The PDK used here is ASAP7 with modified .lib files: the timing, capacitance and power values were changed, while the .lef, .gds and wire RC files are unchanged. All results below are for the modified .lib, and differ from what the original PDK gives.

**src/rtl/msgdma_desc_sequencer.sv**
```systemverilog
// Splits one (address, length) transfer request into mSGDMA descriptors and writes them to the
// dispatcher over Avalon-MM, honouring the descriptor-buffer-full flag, then waits for idle.
module msgdma_desc_sequencer #(
  parameter logic [31:0] CSR_BASE  = 32'h0000_0000,
  parameter logic [31:0] DESC_BASE = 32'h0000_0020,
  parameter logic [31:0] MAX_CHUNK = 32'h0000_1000
) (
  input  logic        clk_100_clk,
  input  logic        reset_reset,
  input  logic        start,
  input  logic [31:0] src_addr,
  input  logic [31:0] xfer_len,
  output logic        busy,
  output logic        done,
  output logic        err,
  output logic [15:0] desc_count,
  output logic [31:0] avm_address,
  output logic        avm_write,
  output logic [31:0] avm_writedata,
  output logic        avm_read,
  input  logic [31:0] avm_readdata,
  input  logic        avm_readdatavalid,
  input  logic        avm_waitrequest
);

  typedef enum logic [3:0] {
    IDLE, STAT_RD, STAT_WT, WR_RADDR, WR_WADDR, WR_LEN, WR_CTRL, DRAIN_RD, DRAIN_WT, DONE
  } state_t;

  state_t      state;
  logic [31:0] cur_addr;
  logic [31:0] remaining;
  logic [31:0] chunk;
  logic [31:0] next_chunk;
  logic        last_desc;
  logic        bad_request;
  logic        unused_readdata;

  assign next_chunk  = (remaining > MAX_CHUNK) ? MAX_CHUNK : remaining;
  assign last_desc   = (remaining == chunk);
  assign bad_request = (xfer_len == 32'd0) || (xfer_len[1:0] != 2'b00) || (src_addr[1:0] != 2'b00);
  // Only the full (bit2) and busy (bit0) status flags matter here.
  assign unused_readdata = ^{avm_readdata[31:3], avm_readdata[1]};

  always_ff @(posedge clk_100_clk) begin
    if (reset_reset) begin
      state         <= IDLE;
      busy          <= 1'b0;
      done          <= 1'b0;
      err           <= 1'b0;
      desc_count    <= 16'd0;
      avm_address   <= 32'd0;
      avm_write     <= 1'b0;
      avm_writedata <= 32'd0;
      avm_read      <= 1'b0;
      cur_addr      <= 32'd0;
      remaining     <= 32'd0;
      chunk         <= 32'd0;
    end else begin
      done <= 1'b0;
      err  <= 1'b0;
      case (state)
        IDLE: begin
          if (start) begin
            if (bad_request) begin
              err <= 1'b1;
            end else begin
              cur_addr    <= src_addr;
              remaining   <= xfer_len;
              desc_count  <= 16'd0;
              busy        <= 1'b1;
              avm_read    <= 1'b1;
              avm_address <= CSR_BASE;
              state       <= STAT_RD;
            end
          end
        end
        STAT_RD, DRAIN_RD: begin
          if (!avm_waitrequest) begin
            avm_read <= 1'b0;
            state    <= (state == STAT_RD) ? STAT_WT : DRAIN_WT;
          end
        end
        STAT_WT: begin
          if (avm_readdatavalid) begin
            if (avm_readdata[2]) begin
              avm_read <= 1'b1;
              state    <= STAT_RD;
            end else begin
              chunk         <= next_chunk;
              avm_write     <= 1'b1;
              avm_address   <= DESC_BASE;
              avm_writedata <= cur_addr;
              state         <= WR_RADDR;
            end
          end
        end
        WR_RADDR: begin
          if (!avm_waitrequest) begin
            avm_address   <= DESC_BASE + 32'h4;
            avm_writedata <= 32'd0;
            state         <= WR_WADDR;
          end
        end
        WR_WADDR: begin
          if (!avm_waitrequest) begin
            avm_address   <= DESC_BASE + 32'h8;
            avm_writedata <= chunk;
            state         <= WR_LEN;
          end
        end
        WR_LEN: begin
          if (!avm_waitrequest) begin
            avm_address   <= DESC_BASE + 32'hC;
            avm_writedata <= last_desc ? 32'h8000_4000 : 32'h8000_0000;
            state         <= WR_CTRL;
          end
        end
        WR_CTRL: begin
          if (!avm_waitrequest) begin
            avm_write   <= 1'b0;
            cur_addr    <= cur_addr + chunk;
            remaining   <= remaining - chunk;
            desc_count  <= desc_count + 16'd1;
            avm_read    <= 1'b1;
            avm_address <= CSR_BASE;
            state       <= last_desc ? DRAIN_RD : STAT_RD;
          end
        end
        DRAIN_WT: begin
          if (avm_readdatavalid) begin
            if (avm_readdata[0]) begin
              avm_read <= 1'b1;
              state    <= DRAIN_RD;
            end else begin
              done  <= 1'b1;
              busy  <= 1'b0;
              state <= DONE;
            end
          end
        end
        DONE: begin
          state <= IDLE;
        end
        default: begin
          state <= IDLE;
        end
      endcase
    end
  end

endmodule

```
**config.mk**
```make
export PLATFORM = asap7
export DESIGN_NAME = msgdma_desc_sequencer
export DESIGN_NICKNAME = d
export VERILOG_FILES = /design/src/rtl/msgdma_desc_sequencer.sv
export SDC_FILE = /design/constraint.sdc
export NUM_CORES = 1
export LEC_CHECK = 0
export BC_NLDM_LIB_FILES = /design/modified/asap7sc7p5t_AO_RVT_FF_nldm_211120.lib /design/modified/asap7sc7p5t_INVBUF_RVT_FF_nldm_220122.lib /design/modified/asap7sc7p5t_OA_RVT_FF_nldm_211120.lib /design/modified/asap7sc7p5t_SIMPLE_RVT_FF_nldm_211120.lib /design/modified/asap7sc7p5t_SEQ_RVT_FF_nldm_220123.lib
export CORE_MARGIN = 3
export CORE_UTILIZATION = 30
export CORNER = BC
export DETAILED_ROUTE_END_ITERATION = 10
export DONT_BUFFER_PORTS = 1
export HOLD_SLACK_MARGIN = 2.0
export PLACE_DENSITY = 0.48
export SETUP_SLACK_MARGIN = 30.0
export SLEW_MARGIN = 25
export SYNTH_ARGS = -nofsm -noshare
export SYNTH_HDL_FRONTEND = slang
export SYNTH_SLANG_ARGS = --single-unit
```
**constraint.sdc**
```tcl
# times in ps, capacitances in fF
create_clock -name clk_100_clk -period 438 [get_ports clk_100_clk]
set_input_delay 109.5 -clock clk_100_clk [delete_from_list [all_inputs] [get_ports clk_100_clk]]
set_output_delay 109.5 -clock clk_100_clk [all_outputs]
set_load 1 [all_outputs]
```
**asap7_excerpts/config.mk**
```make
# Some lines of asap7/config.mk
# The design's config.mk overrides what is set with ?=.
export DONT_USE_CELLS          = *x1p*_ASAP7* *xp*_ASAP7*
export DONT_USE_CELLS          += SDF* ICG*
export IO_PLACER_H             ?= M4
export IO_PLACER_V             ?= M5
export PLACE_DENSITY ?= 0.60
export MIN_ROUTING_LAYER       ?= M2
export MIN_CLK_ROUTING_LAYER   ?= M4
export MAX_ROUTING_LAYER       ?= M7
```
**asap7_excerpts/tech.lef**
```lef
# Some lines of asap7/lef/asap7_tech_1x_201209.lef
LAYER M1
  TYPE ROUTING ;
  DIRECTION VERTICAL ;
  PITCH 0.036 ;
  WIDTH 0.018 ;
END M1
LAYER M2
  TYPE ROUTING ;
  DIRECTION HORIZONTAL ;
  WIDTH 0.018 ;
  PITCH 0.045 0.036 ;
END M2
LAYER M3
  TYPE ROUTING ;
  DIRECTION VERTICAL ;
  PITCH 0.036 ;
  WIDTH 0.018 ;
END M3
LAYER M4
  TYPE ROUTING ;
  DIRECTION HORIZONTAL ;
  PITCH 0.048 ;
  WIDTH 0.024 ;
END M4
LAYER M5
  TYPE ROUTING ;
  DIRECTION VERTICAL ;
  PITCH 0.048 ;
  WIDTH 0.024 ;
END M5
LAYER M6
  TYPE ROUTING ;
  DIRECTION HORIZONTAL ;
  PITCH 0.064 ;
  WIDTH 0.032 ;
END M6
LAYER M7
  TYPE ROUTING ;
  DIRECTION VERTICAL ;
  PITCH 0.064 ;
  WIDTH 0.032 ;
  TYPE ROUTING ;
  DIRECTION VERTICAL ;
END M7
# Some lines of asap7/lef/asap7sc7p5t_28_R_1x_220121a.lef
SITE asap7sc7p5t
  CLASS CORE ;
  SIZE 0.054 BY 0.270 ;
END asap7sc7p5t
```
**asap7_excerpts/setRC.tcl**
```tcl
# Some lines of asap7/setRC.tcl
# kohm/um and fF/um, for estimates until the routed wires are extracted.
set_layer_rc -layer M2 -resistance 4.62311E-02 -capacitance 1.84542E-01
set_layer_rc -layer M3 -resistance 3.63251E-02 -capacitance 1.53955E-01
set_layer_rc -layer M4 -resistance 2.03083E-02 -capacitance 1.89434E-01
set_layer_rc -layer M5 -resistance 1.93005E-02 -capacitance 1.71593E-01
set_layer_rc -layer M6 -resistance 1.18619E-02 -capacitance 1.76146E-01
set_layer_rc -layer M7 -resistance 1.25311E-02 -capacitance 1.47030E-01
set_wire_rc -signal -resistance 3.23151E-02 -capacitance 1.73323E-01
set_wire_rc -clock -resistance 5.13971E-02 -capacitance 1.44549E-01
```
**asap7_excerpts/modified/cells.lib**
```liberty
/* modified .lib (not the original values) */
/* Excerpt of the modified library that the flow read. It holds, for a selection of cell families,
   the type with the most total area after synthesis of run 1. Some cells of the worst setup path
   after layout of run 1 are included. Some of that path's arcs have their delay table, with only
   the index points near the path's slews and loads. Of an arc's conditions, only those that set its
   delay on the path are kept. The other tables are samples, cut to their first index points. Units
   and nominal conditions, the same in each file, are given once. Everything else is left out. */
/* /design/modified/asap7sc7p5t_AO_RVT_FF_nldm_211120.lib (modified) */
library (asap7sc7p5t_AO_RVT_FF_nldm_211120) {
  delay_model : table_lookup;
  capacitive_load_unit (1,ff);
  leakage_power_unit : "1pW";
  time_unit : "1ps";
  voltage_unit : "1V";
  nom_voltage : 0.77;
  lu_table_template (delay_template_7x7_x1) {
    variable_1 : input_net_transition;
    variable_2 : total_output_net_capacitance;
  }
  cell (AO21x1_ASAP7_75t_R) {
    area : 0.08748;
    leakage_power () {
      value : 91.0368;
    }
    pin (Y) {
      direction : output;
      function : "(A1 * A2) + (B)";
    }
    pin (A1) {
      direction : input;
      capacitance : 0.75641;
      rise_capacitance : 0.75641;
      fall_capacitance : 0.746148;
    }
    pin (A2) {
      direction : input;
      capacitance : 0.773691;
      rise_capacitance : 0.773691;
      fall_capacitance : 0.773481;
    }
    pin (B) {
      direction : input;
      capacitance : 0.774045;
      rise_capacitance : 0.764718;
      fall_capacitance : 0.774045;
    }
  }
  cell (AO32x1_ASAP7_75t_R) {
    area : 0.11664;
    pin (Y) {
      direction : output;
      function : "(A1 * A2 * A3) + (B1 * B2)";
      timing () {
        related_pin : "A2";
        timing_sense : positive_unate;
        timing_type : combinational;
        when : "(A1 * A3 * B1 * !B2)";
        cell_fall (delay_template_7x7_x1) {
          index_1 ("40, 80");
          index_2 ("1.44, 2.88");
          values ( \
            "28.933, 32.9156", \
            "34.9415, 39.0485" \
          );
        }
      }
    }
    pin (A1) {
      direction : input;
      capacitance : 0.678238;
      rise_capacitance : 0.67226;
      fall_capacitance : 0.678238;
    }
    pin (A2) {
      direction : input;
      capacitance : 0.573079;
      rise_capacitance : 0.573079;
      fall_capacitance : 0.568993;
    }
    pin (A3) {
      direction : input;
      capacitance : 0.631287;
      rise_capacitance : 0.631287;
      fall_capacitance : 0.626875;
    }
    pin (B1) {
      direction : input;
      capacitance : 0.592809;
      rise_capacitance : 0.591894;
      fall_capacitance : 0.592809;
    }
    pin (B2) {
      direction : input;
      capacitance : 0.540569;
      rise_capacitance : 0.540569;
      fall_capacitance : 0.534305;
    }
  }
}
/* /design/modified/asap7sc7p5t_INVBUF_RVT_FF_nldm_220122.lib (modified) */
library (asap7sc7p5t_INVBUF_RVT_FF_nldm_211120) {
  lu_table_template (delay_template_7x7_x1) {
    variable_1 : input_net_transition;
    variable_2 : total_output_net_capacitance;
  }
  cell (BUFx2_ASAP7_75t_R) {
    area : 0.0729;
    leakage_power () {
      value : 70.4527;
    }
    pin (Y) {
      direction : output;
      function : "A";
    }
    pin (A) {
      direction : input;
      capacitance : 0.715532;
      rise_capacitance : 0.715532;
      fall_capacitance : 0.715115;
    }
  }
  cell (BUFx6f_ASAP7_75t_R) {
    area : 0.1458;
    pin (Y) {
      direction : output;
      function : "A";
      timing () {
        related_pin : "A";
        timing_sense : positive_unate;
        timing_type : combinational;
        cell_fall (delay_template_7x7_x1) {
          index_1 ("40, 80, 160");
          index_2 ("11.52, 23.04, 46.08, 92.16");
          values ( \
            "40.1731, 48.0004, 62.6957, 91.4961", \
            "50.5336, 58.6347, 73.384, 102.26", \
            "64.9513, 73.3962, 88.2498, 116.942" \
          );
        }
      }
    }
    pin (A) {
      direction : input;
      capacitance : 1.65312;
      rise_capacitance : 1.65312;
      fall_capacitance : 1.64873;
    }
  }
  cell (INVx1_ASAP7_75t_R) {
    area : 0.04374;
    leakage_power () {
      value : 43.3795;
    }
    pin (Y) {
      direction : output;
      function : "!A";
      timing () {
        related_pin : "A";
        timing_sense : negative_unate;
        timing_type : combinational;
        cell_rise (delay_template_7x7_x1) {
          index_1 ("5, 10, 20");
          index_2 ("0.72, 1.44");
          values ( \
            "5.09658, 7.03448", \
            "6.54694, 8.68469", \
            "8.59948, 11.4391" \
          );
        }
      }
    }
    pin (A) {
      direction : input;
      capacitance : 0.676879;
      rise_capacitance : 0.676841;
      fall_capacitance : 0.676879;
    }
  }
}
/* /design/modified/asap7sc7p5t_OA_RVT_FF_nldm_211120.lib (modified) */
library (asap7sc7p5t_OA_RVT_FF_nldm_211120) {
  lu_table_template (delay_template_7x7_x1) {
    variable_1 : input_net_transition;
    variable_2 : total_output_net_capacitance;
  }
  power_lut_template (power_template_7x7_x1) {
    variable_1 : input_transition_time;
    variable_2 : total_output_net_capacitance;
  }
  cell (OA211x2_ASAP7_75t_R) {
    area : 0.11664;
    leakage_power () {
      value : 158.213;
    }
    pin (Y) {
      direction : output;
      function : "(A1 * B * C) + (A2 * B * C)";
      timing () {
        related_pin : "A1";
        timing_sense : positive_unate;
        timing_type : combinational;
        cell_rise (delay_template_7x7_x1) {
          index_1 ("5, 10");
          index_2 ("1.44, 2.88");
          values ( \
            "18.0039, 20.6865", \
            "19.3242, 21.9178" \
          );
        }
      }
      internal_power () {
        related_pin : "C";
        when : "(!A1 * A2 * B)";
        rise_power (power_template_7x7_x1) {
          index_1 ("5, 10");
          index_2 ("1.44, 2.88");
          values ( \
            "0.164472, 0.168772", \
            "0.162947, 0.167101" \
          );
        }
      }
    }
    pin (A1) {
      direction : input;
      capacitance : 0.719751;
      rise_capacitance : 0.71373;
      fall_capacitance : 0.719751;
    }
    pin (A2) {
      direction : input;
      capacitance : 0.758657;
      rise_capacitance : 0.758189;
      fall_capacitance : 0.758657;
    }
    pin (B) {
      direction : input;
      capacitance : 0.581233;
      rise_capacitance : 0.581233;
      fall_capacitance : 0.572287;
    }
    pin (C) {
      direction : input;
      capacitance : 0.594857;
      rise_capacitance : 0.594857;
      fall_capacitance : 0.584059;
    }
  }
}
/* /design/modified/asap7sc7p5t_SIMPLE_RVT_FF_nldm_211120.lib (modified) */
library (asap7sc7p5t_SIMPLE_RVT_FF_nldm_250407) {
  lu_table_template (delay_template_7x7) {
    variable_1 : input_net_transition;
    variable_2 : total_output_net_capacitance;
  }
  power_lut_template (power_template_7x7) {
    variable_1 : input_transition_time;
    variable_2 : total_output_net_capacitance;
  }
  cell (AND2x2_ASAP7_75t_R) {
    area : 0.08748;
    pin (Y) {
      direction : output;
      function : "(A * B)";
      timing () {
        related_pin : "A";
        timing_sense : positive_unate;
        timing_type : combinational;
        cell_fall (delay_template_7x7) {
          index_1 ("40, 80, 160, 320");
          index_2 ("11.52, 23.04");
          values ( \
            "38.7987, 52.4844", \
            "46.7912, 60.5442", \
            "58.454, 72.1564", \
            "76.0265, 89.9223" \
          );
        }
      }
    }
    pin (A) {
      direction : input;
      capacitance : 0.593803;
      rise_capacitance : 0.593803;
      fall_capacitance : 0.581948;
    }
    pin (B) {
      direction : input;
      capacitance : 0.605862;
      rise_capacitance : 0.604946;
      fall_capacitance : 0.605862;
    }
  }
  cell (AND3x1_ASAP7_75t_R) {
    area : 0.08748;
    cell_leakage_power : 71.5754;
    leakage_power () {
      value : 71.5754;
    }
    pin (Y) {
      direction : output;
      function : "(A * B * C)";
    }
    pin (A) {
      direction : input;
      capacitance : 0.685988;
      rise_capacitance : 0.685043;
      fall_capacitance : 0.685988;
    }
    pin (B) {
      direction : input;
      capacitance : 0.643069;
      rise_capacitance : 0.643069;
      fall_capacitance : 0.63134;
    }
    pin (C) {
      direction : input;
      capacitance : 0.677688;
      rise_capacitance : 0.677688;
      fall_capacitance : 0.665152;
    }
  }
  cell (MAJx2_ASAP7_75t_R) {
    area : 0.13122;
    cell_leakage_power : 141.65;
    leakage_power () {
      value : 141.65;
    }
    pin (Y) {
      direction : output;
      function : "(A * B) + (A * C) + (B * C)";
      timing () {
        related_pin : "A";
        timing_sense : positive_unate;
        timing_type : combinational;
        cell_rise (delay_template_7x7) {
          index_1 ("5, 10");
          index_2 ("1.44, 2.88");
          values ( \
            "19.9275, 23.0106", \
            "21.6594, 24.7377" \
          );
        }
      }
    }
    pin (A) {
      direction : input;
      capacitance : 0.81851;
      rise_capacitance : 0.81851;
      fall_capacitance : 0.818131;
    }
    pin (B) {
      direction : input;
      capacitance : 1.55087;
      rise_capacitance : 1.53717;
      fall_capacitance : 1.55087;
    }
    pin (C) {
      direction : input;
      capacitance : 1.33555;
      rise_capacitance : 1.33239;
      fall_capacitance : 1.33555;
    }
  }
  cell (NAND2x1_ASAP7_75t_R) {
    area : 0.08748;
    cell_leakage_power : 87.6274;
    leakage_power () {
      value : 87.6274;
    }
    pin (Y) {
      direction : output;
      function : "(!A) + (!B)";
      timing () {
        related_pin : "A";
        timing_sense : negative_unate;
        timing_type : combinational;
        cell_rise (delay_template_7x7) {
          index_1 ("5, 10");
          index_2 ("0.72, 1.44");
          values ( \
            "7.36719, 9.26934", \
            "8.92428, 10.8378" \
          );
        }
      }
      internal_power () {
        related_pin : "B";
        rise_power (power_template_7x7) {
          index_1 ("5, 10, 20");
          index_2 ("0.72, 1.44");
          values ( \
            "0.139856, 0.152907", \
            "0.127557, 0.13888", \
            "0.123209, 0.129983" \
          );
        }
      }
    }
    pin (A) {
      direction : input;
      capacitance : 1.30557;
      rise_capacitance : 1.30557;
      fall_capacitance : 1.26483;
    }
    pin (B) {
      direction : input;
      capacitance : 1.30747;
      rise_capacitance : 1.30552;
      fall_capacitance : 1.30747;
    }
  }
  cell (NOR2x1_ASAP7_75t_R) {
    area : 0.08748;
    cell_leakage_power : 62.8459;
    leakage_power () {
      value : 62.8459;
    }
    pin (Y) {
      direction : output;
      function : "(!A * !B)";
    }
    pin (A) {
      direction : input;
      capacitance : 1.56879;
      rise_capacitance : 1.51596;
      fall_capacitance : 1.56879;
    }
    pin (B) {
      direction : input;
      capacitance : 1.59003;
      rise_capacitance : 1.59003;
      fall_capacitance : 1.58721;
    }
  }
  cell (NOR3x1_ASAP7_75t_R) {
    area : 0.16038;
    pin (Y) {
      direction : output;
      function : "(!A * !B * !C)";
      timing () {
        related_pin : "C";
        timing_sense : negative_unate;
        timing_type : combinational;
        cell_rise (delay_template_7x7) {
          index_1 ("5, 10, 20");
          index_2 ("0.72, 1.44");
          values ( \
            "9.05838, 11.0629", \
            "10.2431, 12.2677", \
            "11.8154, 14.051" \
          );
        }
      }
    }
    pin (A) {
      direction : input;
      capacitance : 2.06673;
      rise_capacitance : 2.06673;
      fall_capacitance : 2.05995;
    }
    pin (B) {
      direction : input;
      capacitance : 2.01095;
      rise_capacitance : 1.94;
      fall_capacitance : 2.01095;
    }
    pin (C) {
      direction : input;
      capacitance : 1.95437;
      rise_capacitance : 1.8757;
      fall_capacitance : 1.95437;
    }
  }
  cell (OR3x1_ASAP7_75t_R) {
    area : 0.08748;
    cell_leakage_power : 78.6312;
    leakage_power () {
      value : 78.6312;
    }
    pin (Y) {
      direction : output;
      function : "(A) + (B) + (C)";
      timing () {
        related_pin : "B";
        timing_sense : positive_unate;
        timing_type : combinational;
        cell_rise (delay_template_7x7) {
          index_1 ("5, 10, 20");
          index_2 ("0.72, 1.44, 2.88");
          values ( \
            "9.10455, 10.9148, 14.3181", \
            "10.3838, 12.1959, 15.5998", \
            "12.2554, 14.1018, 17.5365" \
          );
        }
      }
    }
    pin (A) {
      direction : input;
      capacitance : 0.699454;
      rise_capacitance : 0.699454;
      fall_capacitance : 0.69814;
    }
    pin (B) {
      direction : input;
      capacitance : 0.65611;
      rise_capacitance : 0.643562;
      fall_capacitance : 0.65611;
    }
    pin (C) {
      direction : input;
      capacitance : 0.691507;
      rise_capacitance : 0.677484;
      fall_capacitance : 0.691507;
    }
  }
  cell (OR4x1_ASAP7_75t_R) {
    area : 0.10206;
    pin (Y) {
      direction : output;
      function : "(A) + (B) + (C) + (D)";
      timing () {
        related_pin : "D";
        timing_sense : positive_unate;
        timing_type : combinational;
        cell_fall (delay_template_7x7) {
          index_1 ("40, 80");
          index_2 ("1.44, 2.88, 5.76");
          values ( \
            "28.7969, 32.9465, 39.8856", \
            "31.8283, 36.0815, 43.1704" \
          );
        }
      }
    }
    pin (A) {
      direction : input;
      capacitance : 0.702915;
      rise_capacitance : 0.702915;
      fall_capacitance : 0.701257;
    }
    pin (B) {
      direction : input;
      capacitance : 0.6566;
      rise_capacitance : 0.644294;
      fall_capacitance : 0.6566;
    }
    pin (C) {
      direction : input;
      capacitance : 0.655197;
      rise_capacitance : 0.641643;
      fall_capacitance : 0.655197;
    }
    pin (D) {
      direction : input;
      capacitance : 0.674574;
      rise_capacitance : 0.659837;
      fall_capacitance : 0.674574;
    }
  }
  cell (TIELOx1_ASAP7_75t_R) {
    area : 0.04374;
    cell_leakage_power : 1.14819;
    leakage_power () {
      value : 1.14819;
    }
    pin (L) {
      direction : output;
      function : "0";
    }
  }
  cell (XNOR2x2_ASAP7_75t_R) {
    area : 0.16038;
    cell_leakage_power : 220.742;
    leakage_power () {
      value : 220.742;
    }
    pin (Y) {
      direction : output;
      function : "(A * B) + (!A * !B)";
      timing () {
        related_pin : "A";
        timing_sense : non_unate;
        timing_type : combinational;
        cell_rise (delay_template_7x7) {
          index_1 ("5, 10, 20");
          index_2 ("1.44, 2.88, 5.76");
          values ( \
            "25.9191, 28.7534, 33.8419", \
            "27.3634, 30.2044, 35.2878", \
            "29.8911, 32.7285, 37.825" \
          );
        }
      }
    }
    pin (A) {
      direction : input;
      capacitance : 1.58007;
      rise_capacitance : 1.57071;
      fall_capacitance : 1.58007;
    }
    pin (B) {
      direction : input;
      capacitance : 1.48094;
      rise_capacitance : 1.48094;
      fall_capacitance : 1.3406;
    }
  }
}
/* /design/modified/asap7sc7p5t_SEQ_RVT_FF_nldm_220123.lib (modified) */
library (asap7sc7p5t_SEQ_RVT_FF_nldm_220123) {
  lu_table_template (delay_template_7x7) {
    variable_1 : input_net_transition;
    variable_2 : total_output_net_capacitance;
  }
  power_lut_template (passive_power_template_7x1) {
    variable_1 : input_transition_time;
  }
  cell (DFFHQNx1_ASAP7_75t_R) {
    area : 0.2916;
    leakage_power () {
      value : 218.512;
    }
    pin (QN) {
      direction : output;
      function : "IQN";
      timing () {
        related_pin : "CLK";
        timing_sense : non_unate;
        timing_type : rising_edge;
        cell_fall (delay_template_7x7) {
          index_1 ("5, 10, 20, 40");
          index_2 ("5.76, 11.52");
          values ( \
            "66.0574, 85.4161", \
            "68.0597, 87.3991", \
            "71.6135, 90.9926", \
            "76.7483, 96.1138" \
          );
        }
      }
    }
    pin (CLK) {
      direction : input;
      capacitance : 0.600311;
      rise_capacitance : 0.595066;
      fall_capacitance : 0.600311;
      internal_power () {
        when : "(!D * !QN)";
        fall_power (passive_power_template_7x1) {
          index_1 ("5, 10, 20");
          values ( \
            "0.386867, 0.383744, 0.380965" \
          );
        }
      }
    }
    pin (D) {
      direction : input;
      capacitance : 0.714552;
      rise_capacitance : 0.714552;
      fall_capacitance : 0.712144;
    }
    ff (IQN,IQNN) {
      clocked_on : "CLK";
      next_state : "!D";
    }
  }
}
```
The following results are with the modified .lib, not the original.
# [Cells and area after synthesis of run 1, for the excerpt's cell types]
[synth_cell_usage] lib_cell="DFFHQNx1" n=137 total_area_um2=39.949
[synth_cell_usage] lib_cell="NAND2x1" n=88 total_area_um2=7.698
[synth_cell_usage] lib_cell="OA211x2" n=63 total_area_um2=7.348
[synth_cell_usage] lib_cell="BUFx2" n=96 total_area_um2=6.998
[synth_cell_usage] lib_cell="OR3x1" n=73 total_area_um2=6.386
[synth_cell_usage] lib_cell="INVx1" n=122 total_area_um2=5.336
[synth_cell_usage] lib_cell="AND3x1" n=57 total_area_um2=4.986
[synth_cell_usage] lib_cell="NOR2x1" n=57 total_area_um2=4.986
[synth_cell_usage] lib_cell="XNOR2x2" n=31 total_area_um2=4.972
[synth_cell_usage] lib_cell="AND2x2" n=54 total_area_um2=4.724
[synth_cell_usage] lib_cell="AO21x1" n=54 total_area_um2=4.724
[synth_cell_usage] lib_cell="OR4x1" n=34 total_area_um2=3.470
[synth_cell_usage] lib_cell="AO32x1" n=14 total_area_um2=1.633
[synth_cell_usage] lib_cell="MAJx2" n=12 total_area_um2=1.575
[synth_cell_usage] lib_cell="BUFx6f" n=7 total_area_um2=1.021
[synth_cell_usage] lib_cell="NOR3x1" n=2 total_area_um2=0.321
[synth_cell_usage] lib_cell="TIELOx1" n=1 total_area_um2=0.044
[synth_cell_usage] lib_cell="types not in the excerpt (30)" n=324 total_area_um2=40.853
[synth_cell_usage] lib_cell="all cells" n=1226 total_area_um2=147.025

# [Cell delays on the worst setup path of the routed design of run 1]
# Loads are pin plus wire capacitance. Wire resistance can move a delay away from a plain table lookup.
[layout_path_start] path_type="reg2reg" launch_clk_at_ps=110.0
[layout_path_arcs] lib_cell="DFFHQNx1" pins="CLK -> QN" edges="rise -> fall" wire_delay_in_ps=0.0 input_transition_ps=18.5 fanout=11 output_load_fF=11.29 cell_delay_ps=88.5
[layout_path_arcs] lib_cell="AND2x2" pins="A -> Y" edges="fall -> fall" wire_delay_in_ps=2.4 input_transition_ps=88.8 fanout=17 output_load_fF=18.55 cell_delay_ps=53.0
[layout_path_arcs] lib_cell="AO32x1" pins="A2 -> Y" edges="fall -> fall" wire_delay_in_ps=3.2 input_transition_ps=57.2 fanout=2 output_load_fF=2.29 cell_delay_ps=33.8
[layout_path_arcs] lib_cell="AO21x1" pins="B -> Y" edges="fall -> fall" wire_delay_in_ps=0.3 input_transition_ps=16.4 fanout=1 output_load_fF=1.39 cell_delay_ps=18.6
[layout_path_arcs] lib_cell="AO31x2" pins="B -> Y" edges="fall -> fall" wire_delay_in_ps=0.1 input_transition_ps=10.3 fanout=25 output_load_fF=26.33 cell_delay_ps=40.9
[layout_path_arcs] lib_cell="BUFx6f" pins="A -> Y" edges="fall -> fall" wire_delay_in_ps=1.7 input_transition_ps=72.4 fanout=33 output_load_fF=33.72 cell_delay_ps=54.9
[layout_path_arcs] lib_cell="OR4x1" pins="D -> Y" edges="fall -> fall" wire_delay_in_ps=15.4 input_transition_ps=75.8 fanout=1 output_load_fF=2.00 cell_delay_ps=33.1
[layout_path_arcs] lib_cell="NOR3x1" pins="C -> Y" edges="fall -> rise" wire_delay_in_ps=0.1 input_transition_ps=16.7 fanout=1 output_load_fF=0.80 cell_delay_ps=11.5
[layout_path_arcs] lib_cell="OR3x1" pins="B -> Y" edges="rise -> rise" wire_delay_in_ps=0.1 input_transition_ps=16.4 fanout=1 output_load_fF=0.75 cell_delay_ps=11.7
[layout_capture] arrival_ps=479.4 t_required_ps=532.9 path_slack_ps=53.5

The following results are with the modified .lib, not the original.
==> impl_metrics.json, run 1 <==
{
  "result_of_the_run": "finished, final reports clean",
  "clkSinkCount": 137,
  "setup.worst_path.end_class": "register",
  "ff_latch_area_sq_um": 39.9,
  "grt_max_degree": 87,
  "hold_path_class": "primary input to register",
  "synthesis.instances": 1226,
  "cts.repair.resized": 0,
  "wire_length_of_the_first_global_routing_pass_microns": 6180,
  "cts.htree.levels": 4,
  "dr.pass1.iters": 4,
  "finalSetupTns_ps": 0,
  "buffer_ports.inserted": 0,
  "place.gp.congestion": 0.565,
  "fraction_of_final_layout_cells_sized_beyond_drive_strength_1": 0.286,
  "finish.net_count": 1277,
  "required_ps": 533,
  "maxCapViolations": 0,
  "die_h_microns": 28.1,
  "yosys-top-cells-count": "DFFHQNx1, INVx1, BUFx2, NAND2x1, OR3x1",
  "netlist-cell-type-count": 47,
  "num_vias": 11000,
  "detail_route.wirelength.m2_microns": 1560,
  "tritoncts": "built",
  "syn_avg_cell_area_sq_um": 0.120,
  "die_area_sq_um": 792,
  "global_route.overflow_total": 0,
  "startpoint_kind_of_the_worst_setup_timing_path": "register",
  "grt_util_all_layers": 0.0629,
  "postCtsSetupBuffers": 0,
  "yosys_most_used_dff": "DFFHQNx1",
  "clkSlewWorstSetupHoldPaths_ps": 19,
  "share_of_flip_flops_with_an_asynchronous_set_or_reset": 0,
  "yosys_warnings": 1,
  "syn-cell-area_sq_um": 147,
  "final_cells": 1349,
  "fp.coreArea_sq_um": 483,
  "crit_fanout": 33,
  "fillers": 2264,
  "post-place-cells": 1307,
  "multi_input_comb_area_sq_um": 91.0,
  "grt_pass1_vias": 10100,
  "final-setup-viol-count": 0,
  "n_antenna_cell": 0,
  "post_synth_main_area_contributors": "DFFHQNx1, NAND2x1, OA211x2, BUFx2, OR3x1",
  "tritoncts.num_buffers": 17,
  "vdd_ir_drop_max_v": 0.00657,
  "worst_ep_arrival_time_ps": 479,
  "hold_violations": 0,
  "m3_wirelength_microns": 1970,
  "fin_worst_skew_ps": 9.65,
  "floorplan.initialDensity": 0.304,
  "timing.slew.headroom": 0.407,
  "route.antenna.remaining_nets": 0,
  "layout_min_cycle_time_ps": 385,
  "report.final.slew_viol_count": 0,
  "leakagePower_uw": 0.124,
  "crit_type": "register to register",
  "routedWlPerCell_microns": 3.17,
  "initialDrtViolationCount": 252,
  "cts.root.buffer_cell": "BUFx8",
  "route.m4.wl_microns": 434,
  "clk-insertion-delay-late_ps": 110,
  "routed_via_density": 8.16,
  "synth_most_common_cell": "DFFHQNx1",
  "yosysTopAreaCell": "DFFHQNx1",
  "wl_microns": 4270,
  "fin_crit_sh": 0.878,
  "worst_pin_slew_ps": 190,
  "number_of_rows_in_the_core_area": 81,
  "clk_path_buf_depth": 2,
  "die_width_microns": 28.1,
  "post_cts_hold_buffer_count": 10,
  "yosysSeqAreaShare": 0.272,
  "finalWorstSetupSlack_ps": 53.5,
  "unrepaired_setup_endpoints_after_global_routing": "no",
  "powerDensity_nw_per_um2": 17800,
  "io_pins": 186,
  "synth_largest_type_area_fraction": 0.272,
  "synth.ff_latch_count": 137,
  "achievable-frequency_ghz": 2.60,
  "areaGrowthSynthToFinish_pct": 4.24,
  "drcViolationCount": 0,
  "dp_worst_setup_slack_ps": 59.5,
  "detailed_place_hpwl_microns": 3190
}
flip-flops by register name, indices dropped and copies added (netlist names):
name,cells
state,4
done,1
avm_read,1
avm_writedata,32
desc_count,16
cur_addr,32
avm_write,1
remaining,32
avm_address,3
busy,1
err,1
chunk,13
cells in the final DEF, fill, tap and decap left out, types with 14 or more instances in the layout:
| cell type | synthesis | layout |
|---|---|---|
| AND2x2 | 54 | 54 |
| AND3x1 | 57 | 57 |
| AND4x1 | 48 | 48 |
| AO21x1 | 54 | 54 |
| AO32x1 | 14 | 14 |
| AOI211x1 | 16 | 16 |
| AOI21x1 | 24 | 24 |
| BUFx16f | 0 | 16 |
| DFFHQNx1 | 137 | 137 |
| INVx1 | 122 | 121 |
| NAND2x1 | 88 | 87 |
| NOR2x1 | 57 | 57 |
| OA211x2 | 63 | 63 |
| OA21x2 | 48 | 48 |
| OA22x2 | 18 | 18 |
| OAI22x1 | 19 | 19 |
| OR2x2 | 17 | 17 |
| OR3x1 | 73 | 73 |
| OR4x1 | 34 | 34 |
| OR5x1 | 15 | 15 |
| TIELOx1 | 1 | 29 |
| XNOR2x2 | 31 | 31 |
| XOR2x2 | 19 | 19 |
metal layers:
layer / vias up / global-route usage / part of all wire
M7: - / 0 / 0
M6: 0 / 0 / 0
M5: 4 / 0.0312 / 0.072
M4: 145 / 0.0312 / 0.10
M3: 557 / 0.120 / 0.46
M2: 6107 / 0.126 / 0.37
M1: 4200 / - / -
cell families (layout without fill, tap and decap cells):
logic type               Yosys count  in the layout  share of synthesized area
AND/OR/NAND/NOR                  466            466                      0.295
flip-flops                       137            137                      0.272
adder cells (fa/ha/maj)           14             14                     0.0135
other                              1             29                   0.000298
AO/OA/AOI/OAI                    304            304                      0.252
XOR/XNOR                          53             53                     0.0581
buffers and inverters            251            184                      0.109
stage by stage:
step | hold WS (ps) | power (uW) | utilization | instance area (sq um)
after floorplan | 49.1 | 1950 | - | 148
after global placement | 51.2 | 2060 | 0.299 | 144
after detailed placement | 51.0 | 2060 | 0.299 | 144
after CTS | 2.03 | 2740 | 0.317 | 153
after global routing | 3.37 | 2850 | 0.317 | 153
final | 6.80 | 2730 | 0.317 | 153
critical path, cell delays in order, from the launching register on:
cell and delay, ps:
DFFHQNx1 88, AND2x2 53, AO32x1 34, AO21x1 19, AO31x2 41, BUFx6f 55, OR4x1 33, NOR3x1 12
OR3x1 12
where the power goes:
part           internal [uW]  switching (uW)
sequential               354             214
combinational            470            1030
clock                    372             300
total                   1190            1540
layout make-up:
type,count,share of cell area
Timing Repair Buffer,30,0.0188
Multi-Input combinational cell,837,0.594
Tap cell,162,0.0308
Clock inverter,14,0.0170
Sequential cell,137,0.261
Clock buffer,18,0.0358
Inverter,122,0.0349
Tie cell,29,0.00828
path summary, 6_finish.rpt:
kind | slack (ps) | start | endpoint | cells past startpoint
worst max-delay path | 53 | state[3]$_SDFFE_PP0P_ | cur_addr[28]$_SDFFE_PP0P_ | 8
worst min-delay path | 7 | src_addr[0] | cur_addr[0]$_SDFFE_PP0P_ | 3
worst max register to register | 53 | state[3]$_SDFFE_PP0P_ | cur_addr[28]$_SDFFE_PP0P_ | 8
worst min register to register | 51 | avm_writedata[31]$_SDFFE_PP0P_ | avm_writedata[31]$_SDFFE_PP0P_ | 1
No activity file was read; power rests on OpenSTA's default activity.
==> inputs of run 2 (changes only) <==
- REMOVE_ABC_BUFFERS: not set -> 1
The following results are with the modified .lib, not the original.
==> run 2 against run 1 <==
  * Total power fell by 1.3%
  * Via count rose by 0.58%
  * Maximum frequency rose by 3.6%
  * Critical path depth rose by 2
  * Design area fell by 0.52%
==> impl_metrics.json, run 2 (synthesis gave the netlist of run 1 again) <==
{
  "rr_endpoint": "remaining[10]$_SDFFE_PP0P_",
  "fin_crit_sh": 0.847,
  "largest_registers": "avm_writedata: 32 flops, cur_addr: 32 flops, remaining: 32 flops",
  "finalSetupTns_ps": 0,
  "grt_max_degree": 58,
  "tritoncts.num_buffers": 17,
  "achievable-frequency_ghz": 2.69,
  "finish.net_count": 1284,
  "leakagePower_uw": 0.124,
  "grt_pass1_vias": 9757,
  "worst_hold_startpoint": "src_addr[14]",
  "place.gp.congestion": 0.562,
  "timing.critical_path.slowest_stage_cell": "DFFHQNx1",
  "number_of_rows_in_the_core_area": 81,
  "route.antenna.remaining_nets": 0,
  "grt_util_all_layers": 0.0623,
  "final_cells": 1353,
  "initialDrtViolationCount": 305,
  "detailed_place_hpwl_microns": 3160,
  "maxCapViolations": 0,
  "m3_wirelength_microns": 1890,
  "vdd_ir_drop_max_v": 0.00634,
  "crit_fanout": 8,
  "buffer_ports.inserted": 0,
  "die_width_microns": 28.1,
  "detail_route.wirelength.m2_microns": 1740,
  "clk-insertion-delay-late_ps": 109,
  "layout.cells.most_common": "DFFHQNx1",
  "cpLargestDelayFamily": "compound AO/OA/AOI/OAI gates",
  "routed_via_density": 8.19,
  "worst_pin_slew_ps": 186,
  "hold_path_class": "primary input to register",
  "post-place-cells": 1317,
  "fp.coreArea_sq_um": 483,
  "hold-path-endpoint": "cur_addr[14]$_SDFFE_PP0P_",
  "worst_ep_arrival_time_ps": 465,
  "cts.root.buffer_cell": "BUFx8",
  "ff2ff_path_depth": 10,
  "min_delay_path_depth": 2,
  "powerDensity_nw_per_um2": 17700,
  "wire_length_of_the_first_global_routing_pass_microns": 6100,
  "timing.slew.headroom": 0.417,
  "n_antenna_cell": 0,
  "startpoint_kind_of_the_worst_setup_timing_path": "register",
  "result_of_the_run": "finished, final reports clean",
  "r2r_slack_ps": 67,
  "hold-worst-slack_ps": 8.74,
  "max_stage_delay_on_crit_path_ps": 79,
  "layout_min_cycle_time_ps": 371,
  "leading_cell_types_in_the_layout_fill_and_taps_excluded": "DFFHQNx1, INVx1, NAND2x1",
  "clkSlewWorstSetupHoldPaths_ps": 18,
  "global_route.overflow_total": 0,
  "floorplan.initialDensity": 0.304,
  "dp_worst_setup_slack_ps": 52.5,
  "fraction_of_final_layout_cells_sized_beyond_drive_strength_1": 0.287,
  "dr.pass1.iters": 4,
  "cts.htree.levels": 4,
  "drcViolationCount": 0,
  "fin_worst_skew_ps": 8.15,
  "launching_point_of_the_worst_reg2reg_path": "chunk[0]$_SDFFE_PP0P_",
  "die_h_microns": 28.1,
  "report.final.slew_viol_count": 0,
  "required_ps": 532,
  "cts.repair.resized": 0,
  "setup.worst_path.end_class": "register",
  "unrepaired_setup_endpoints_after_global_routing": "no",
  "route.m4.wl_microns": 427,
  "wl_microns": 4270,
  "finalWorstSetupSlack_ps": 66.8,
  "clkSinkCount": 137,
  "num_vias": 11100,
  "die_area_sq_um": 792,
  "critical_path.cell_chain": "INVx1 > AND2x2 > FAx1 > AO21x1 > AO211x2 > AND3x1 > AO221x1 > XOR2x2 > AO21x1 > OA211x2",
  "final-setup-viol-count": 0,
  "areaGrowthSynthToFinish_pct": 3.70,
  "routedWlPerCell_microns": 3.15,
  "final_core_utilization": 0.316,
  "crit_type": "register to register",
  "io_pins": 186,
  "hold_violations": 0,
  "tritoncts": "built",
  "worst_path_most_repeated_cell": "AO21x1",
  "clk_path_buf_depth": 2,
  "cp_num_buf_inv": 1
}
==> run 2: changes by cell type in the layout (fill, tap and decap cells not counted) <==
cell,change
BUFx2,-3
BUFx3,+7
BUFx6f,+3
BUFx8,+1
CKINVDCx5p33,-1
CKINVDCx6p67,-3
CKINVDCx8,-1
INVx1,+1
INVx3,+4
INVx5,-1
INVx6,-3
==> run 2: area by class of cell <==
class                   count  area [sq um]
multi-input cells         837          91.0
clock buffers              19          5.66
tie cells                  29          1.27
inverters                 122          5.35
flip-flops and latches    137          39.9
fillers                  2291           331
clock inverters            10         0.802
repair buffers             37          3.72
well taps                 162          4.72
==> run 2: how the worst max path moves through the flow <==
stage / start / endpoint / slack, ps / cells after the start
2_1_floorplan: state[1]$_SDFFE_PP0P_ / cur_addr[10]$_SDFFE_PP0P_ / -274 / 5
3_3_place_gp: xfer_len[0] / desc_count[14]$_SDFFE_PP0P_ / 53 / 8
3_5_place_dp: xfer_len[31] / cur_addr[11]$_SDFFE_PP0P_ / 52 / 7
4_1_cts: chunk[0]$_SDFFE_PP0P_ / remaining[10]$_SDFFE_PP0P_ / 66 / 10
5_1_grt: chunk[0]$_SDFFE_PP0P_ / remaining[10]$_SDFFE_PP0P_ / 60 / 10
6_report: chunk[0]$_SDFFE_PP0P_ / remaining[10]$_SDFFE_PP0P_ / 67 / 10
==> run 2: per-stage QoR <==
| step | power [uW] | instance area, sq um |
|---|---|---|
| 2_1_floorplan | 1820 | 137 |
| 3_3_place_gp | 2060 | 145 |
| 3_5_place_dp | 2070 | 145 |
| 4_1_cts | 2710 | 152 |
| 5_1_grt | 2810 | 152 |
| 6_report | 2700 | 152 |
==> run 2: timing repair <==
item,CTS,global route
hold buffers,7,0
setup buffers,0,0
endpoints found under the hold margin,8,0
==> run 2: power breakdown <==
part,internal (uW),switching [uW],total [uW]
combinational,478,1030,1500
clock,371,263,634
sequential,354,207,561
total,1200,1500,2700
==> run 2: metal layers <==
metal / up-vias / global-route usage / share of wire
M1: 4213 / - / -
M2: 6149 / 0.140 / 0.41
M3: 580 / 0.113 / 0.44
M4: 131 / 0.0309 / 0.10
M5: 4 / 0.0208 / 0.047
M6: 0 / 0 / 0
M7: - / 0 / 0
==> inputs of run 3 (changes only) <==
- ABC_AREA: not set -> 1
- clock period: 438 -> 365 ps (I/O delays scaled with it)
The following results are with the modified .lib, not the original.
==> run 3 against run 2 <==
  * Register-to-register slack got worse by 33 ps
  * Clock skew rose by 5.6 ps
  * Maximum frequency rose by 12%
  * Largest cell class unchanged
  * Clock power rose by 26%
  * Critical path type unchanged
  * Worst setup slack got worse by 33 ps
  * Sequential power rose by 9.1%
  * Clock-buffer cell count fell by 1
==> impl_metrics.json, run 3 <==
{
  "crit_fanout": 21,
  "dp_worst_setup_slack_ps": 18.0,
  "grt_util_all_layers": 0.0677,
  "critical_path.cell_chain": "INVx3 > NAND2x2 > INVx4 > AND2x6 > AO21x2 > NAND2x2 > INVx5 > BUFx12f > NAND2x1 > INVx1 > OAI21x1 > AOI21x1",
  "setup.worst_path.end_class": "register",
  "io_pins": 186,
  "achievable-frequency_ghz": 3.02,
  "tritoncts": "built",
  "synth.ff_latch_count": 137,
  "pwr-share-comb": 0.657,
  "drcViolationCount": 0,
  "fin_crit_sh": 0.906,
  "layout.cells.most_common": "INVx1",
  "grt_max_degree": 45,
  "unrepaired_setup_endpoints_after_global_routing": "yes",
  "netlist-cell-type-count": 41,
  "detailed_place_hpwl_microns": 3920,
  "yosysSeqAreaShare": 0.237,
  "grt_pass1_vias": 12100,
  "num_vias": 13500,
  "startpoint_kind_of_the_worst_setup_timing_path": "register",
  "hold_violations": 0,
  "power_switching_uw": 2490,
  "wire_length_of_the_first_global_routing_pass_microns": 7320,
  "initialDrtViolationCount": 181,
  "place.gp.congestion": 0.585,
  "cts.root.buffer_cell": "BUFx8",
  "synth_largest_type_area_fraction": 0.237,
  "tritoncts.num_buffers": 17,
  "clkSlewWorstSetupHoldPaths_ps": 19,
  "hold-worst-slack_ps": 6.54,
  "final_cells": 1831,
  "yosys_most_used_dff": "DFFHQNx1",
  "post_synth_main_area_contributors": "DFFHQNx1, NAND2x1, AOI21x1, OAI21x1, AO21x1",
  "vdd_ir_drop_max_v": 0.00657,
  "final-setup-viol-count": 0,
  "clkSinkCount": 137,
  "syn_avg_cell_area_sq_um": 0.106,
  "route.antenna.remaining_nets": 0,
  "leading_cell_types_in_the_layout_fill_and_taps_excluded": "INVx1, NAND2x1, AO21x1",
  "maxCapViolations": 0,
  "launching_point_of_the_worst_reg2reg_path": "state[1]$_SDFFE_PP0P_",
  "areaGrowthSynthToFinish_pct": 9.50,
  "share_of_flip_flops_with_an_asynchronous_set_or_reset": 0,
  "die_h_microns": 29.7,
  "yosys_warnings": 1,
  "leakagePower_uw": 0.150,
  "timing.slew.headroom": 0.522,
  "routedWlPerCell_microns": 2.80,
  "switching_share": 0.605,
  "routed_via_density": 7.40,
  "intPower_uw": 1630,
  "post-place-cells": 1713,
  "finish.net_count": 1749,
  "buffer_ports.inserted": 0,
  "clk_path_buf_depth": 2,
  "n_antenna_cell": 0,
  "max_stage_delay_on_crit_path_ps": 65,
  "worst_setup_path_startpoint": "state[1]$_SDFFE_PP0P_",
  "die_area_sq_um": 883,
  "powerDensity_nw_per_um2": 22300,
  "pwr-share-seq": 0.149,
  "yosysTopAreaCell": "DFFHQNx1",
  "largest_registers": "avm_writedata: 32 flops, cur_addr: 32 flops, remaining: 32 flops",
  "fraction_of_final_layout_cells_sized_beyond_drive_strength_1": 0.236,
  "r2r_slack_ps": 34,
  "crit_type": "register to register",
  "wl_microns": 5120,
  "number_of_rows_in_the_core_area": 86,
  "dr.pass1.iters": 4,
  "floorplan.initialDensity": 0.307,
  "fp.coreArea_sq_um": 549,
  "die_width_microns": 29.7,
  "required_ps": 465,
  "synthesis.instances": 1585,
  "clock_power_share": 0.194,
  "worst_ep_arrival_time_ps": 431,
  "timing.critical_path.slowest_stage_cell": "DFFHQNx1",
  "global_route.overflow_total": 0,
  "report.final.slew_viol_count": 0,
  "layout_min_cycle_time_ps": 331,
  "cts.htree.levels": 4,
  "hold_path_class": "primary input to register",
  "syn-cell-area_sq_um": 169,
  "finalWorstSetupSlack_ps": 34.3,
  "clk-insertion-delay-late_ps": 115,
  "worst_hold_startpoint": "src_addr[1]",
  "yosys-top-cells-count": "INVx1, NAND2x1, AO21x1, DFFHQNx1, AOI21x1",
  "synth_most_common_cell": "INVx1",
  "worst_path_most_repeated_cell": "NAND2x2",
  "fin_worst_skew_ps": 13.8,
  "worst_pin_slew_ps": 153,
  "result_of_the_run": "finished, final reports clean"
}
run 3: changes by cell type after synthesis, moves of 14 or more:
cell / delta
AND4x1: -39
INVx1: +128
OAI22x1: -19
OR3x1: -64
OA22x2: -18
AOI21x1: +100
NOR2x1: +30
XNOR2x2: -28
AO21x1: +99
OA21x2: +57
OAI21x1: +106
BUFx2: -14
NAND2x1: +126
OA211x2: -42
run 3: final timing paths:
| check | endpoint | depth (start not counted) |
|---|---|---|
| hold / removal | cur_addr[1]$_SDFFE_PP0P_ | 4 |
| hold reg to reg | avm_writedata[14]$_SDFFE_PP0P_ | 1 |
| setup / recovery | cur_addr[29]$_SDFFE_PP0P_ | 12 |
| setup reg to reg | cur_addr[29]$_SDFFE_PP0P_ | 12 |
run 3: kinds of logic after synthesis:
family / after synthesis / share of synthesized area
AO/OA/AOI/OAI: 550 / 0.347
other: 1 / 0.000259
XOR/XNOR: 10 / 0.00950
adder cells (fa/ha/maj): 3 / 0.00320
AND/OR/NAND/NOR: 514 / 0.279
buffers and inverters: 370 / 0.125
flip-flops: 137 / 0.237
run 3: power groups by stage:
stage	logic, uW	registers, uW	clock network, uW
after floorplan	2150	622	0
after global placement	2600	625	0
after detailed placement	2600	625	0
after CTS	2650	613	812
after global routing	2850	623	836
final	2700	612	799
run 3: area by class of cell:
cell class,instances,area [sq um]
clock buffer,18,5.48
sequential,137,40.0
multi-input combinational,1079,108
fill,2814,364
inverter,261,11.8
clock inverter,14,1.82
tap,172,5.02
timing repair buffer,121,11.4
tie,29,1.27
run 3: through the flow:
step / instance area (sq um) / power (uW) / util / TNS (ps)
floorplan: 161 / 2780 / - / -18578
global placement: 170 / 3220 / 0.309 / 0
detailed placement: 170 / 3230 / 0.309 / 0
CTS: 183 / 4080 / 0.333 / 0
global route: 185 / 4310 / 0.337 / 0
finish: 185 / 4120 / 0.337 / 0
run 3: worst max-delay path, delay by kind of cell (launching register included):
kind / cells / cell delay, ps
simple gates: 4 / 77
flops: 1 / 65
buf+inv: 5 / 106
compound gates: 3 / 39
run 3: timing repair:
action                                  CTS  global route
setup buffers                             0             6
pin swaps                                 0             2
endpoints found under the hold margin    79             0
gates cloned                              1             5
hold buffers                             74             0
endpoints found under the setup margin   40            81
run 3: layer usage:
| layer | track usage | share of wire | up-vias | wire length, microns |
|---|---|---|---|---|
| M1 | - | - | 5282 | - |
| M2 | 0.156 | 0.42 | 7494 | 2170 |
| M3 | 0.123 | 0.44 | 648 | 2260 |
| M4 | 0.0293 | 0.099 | 117 | 507 |
| M5 | 0.0216 | 0.036 | 2 | 185 |
| M6 | 0 | 0 | 0 | 0 |
| M7 | 0 | 0 | - | 0 |
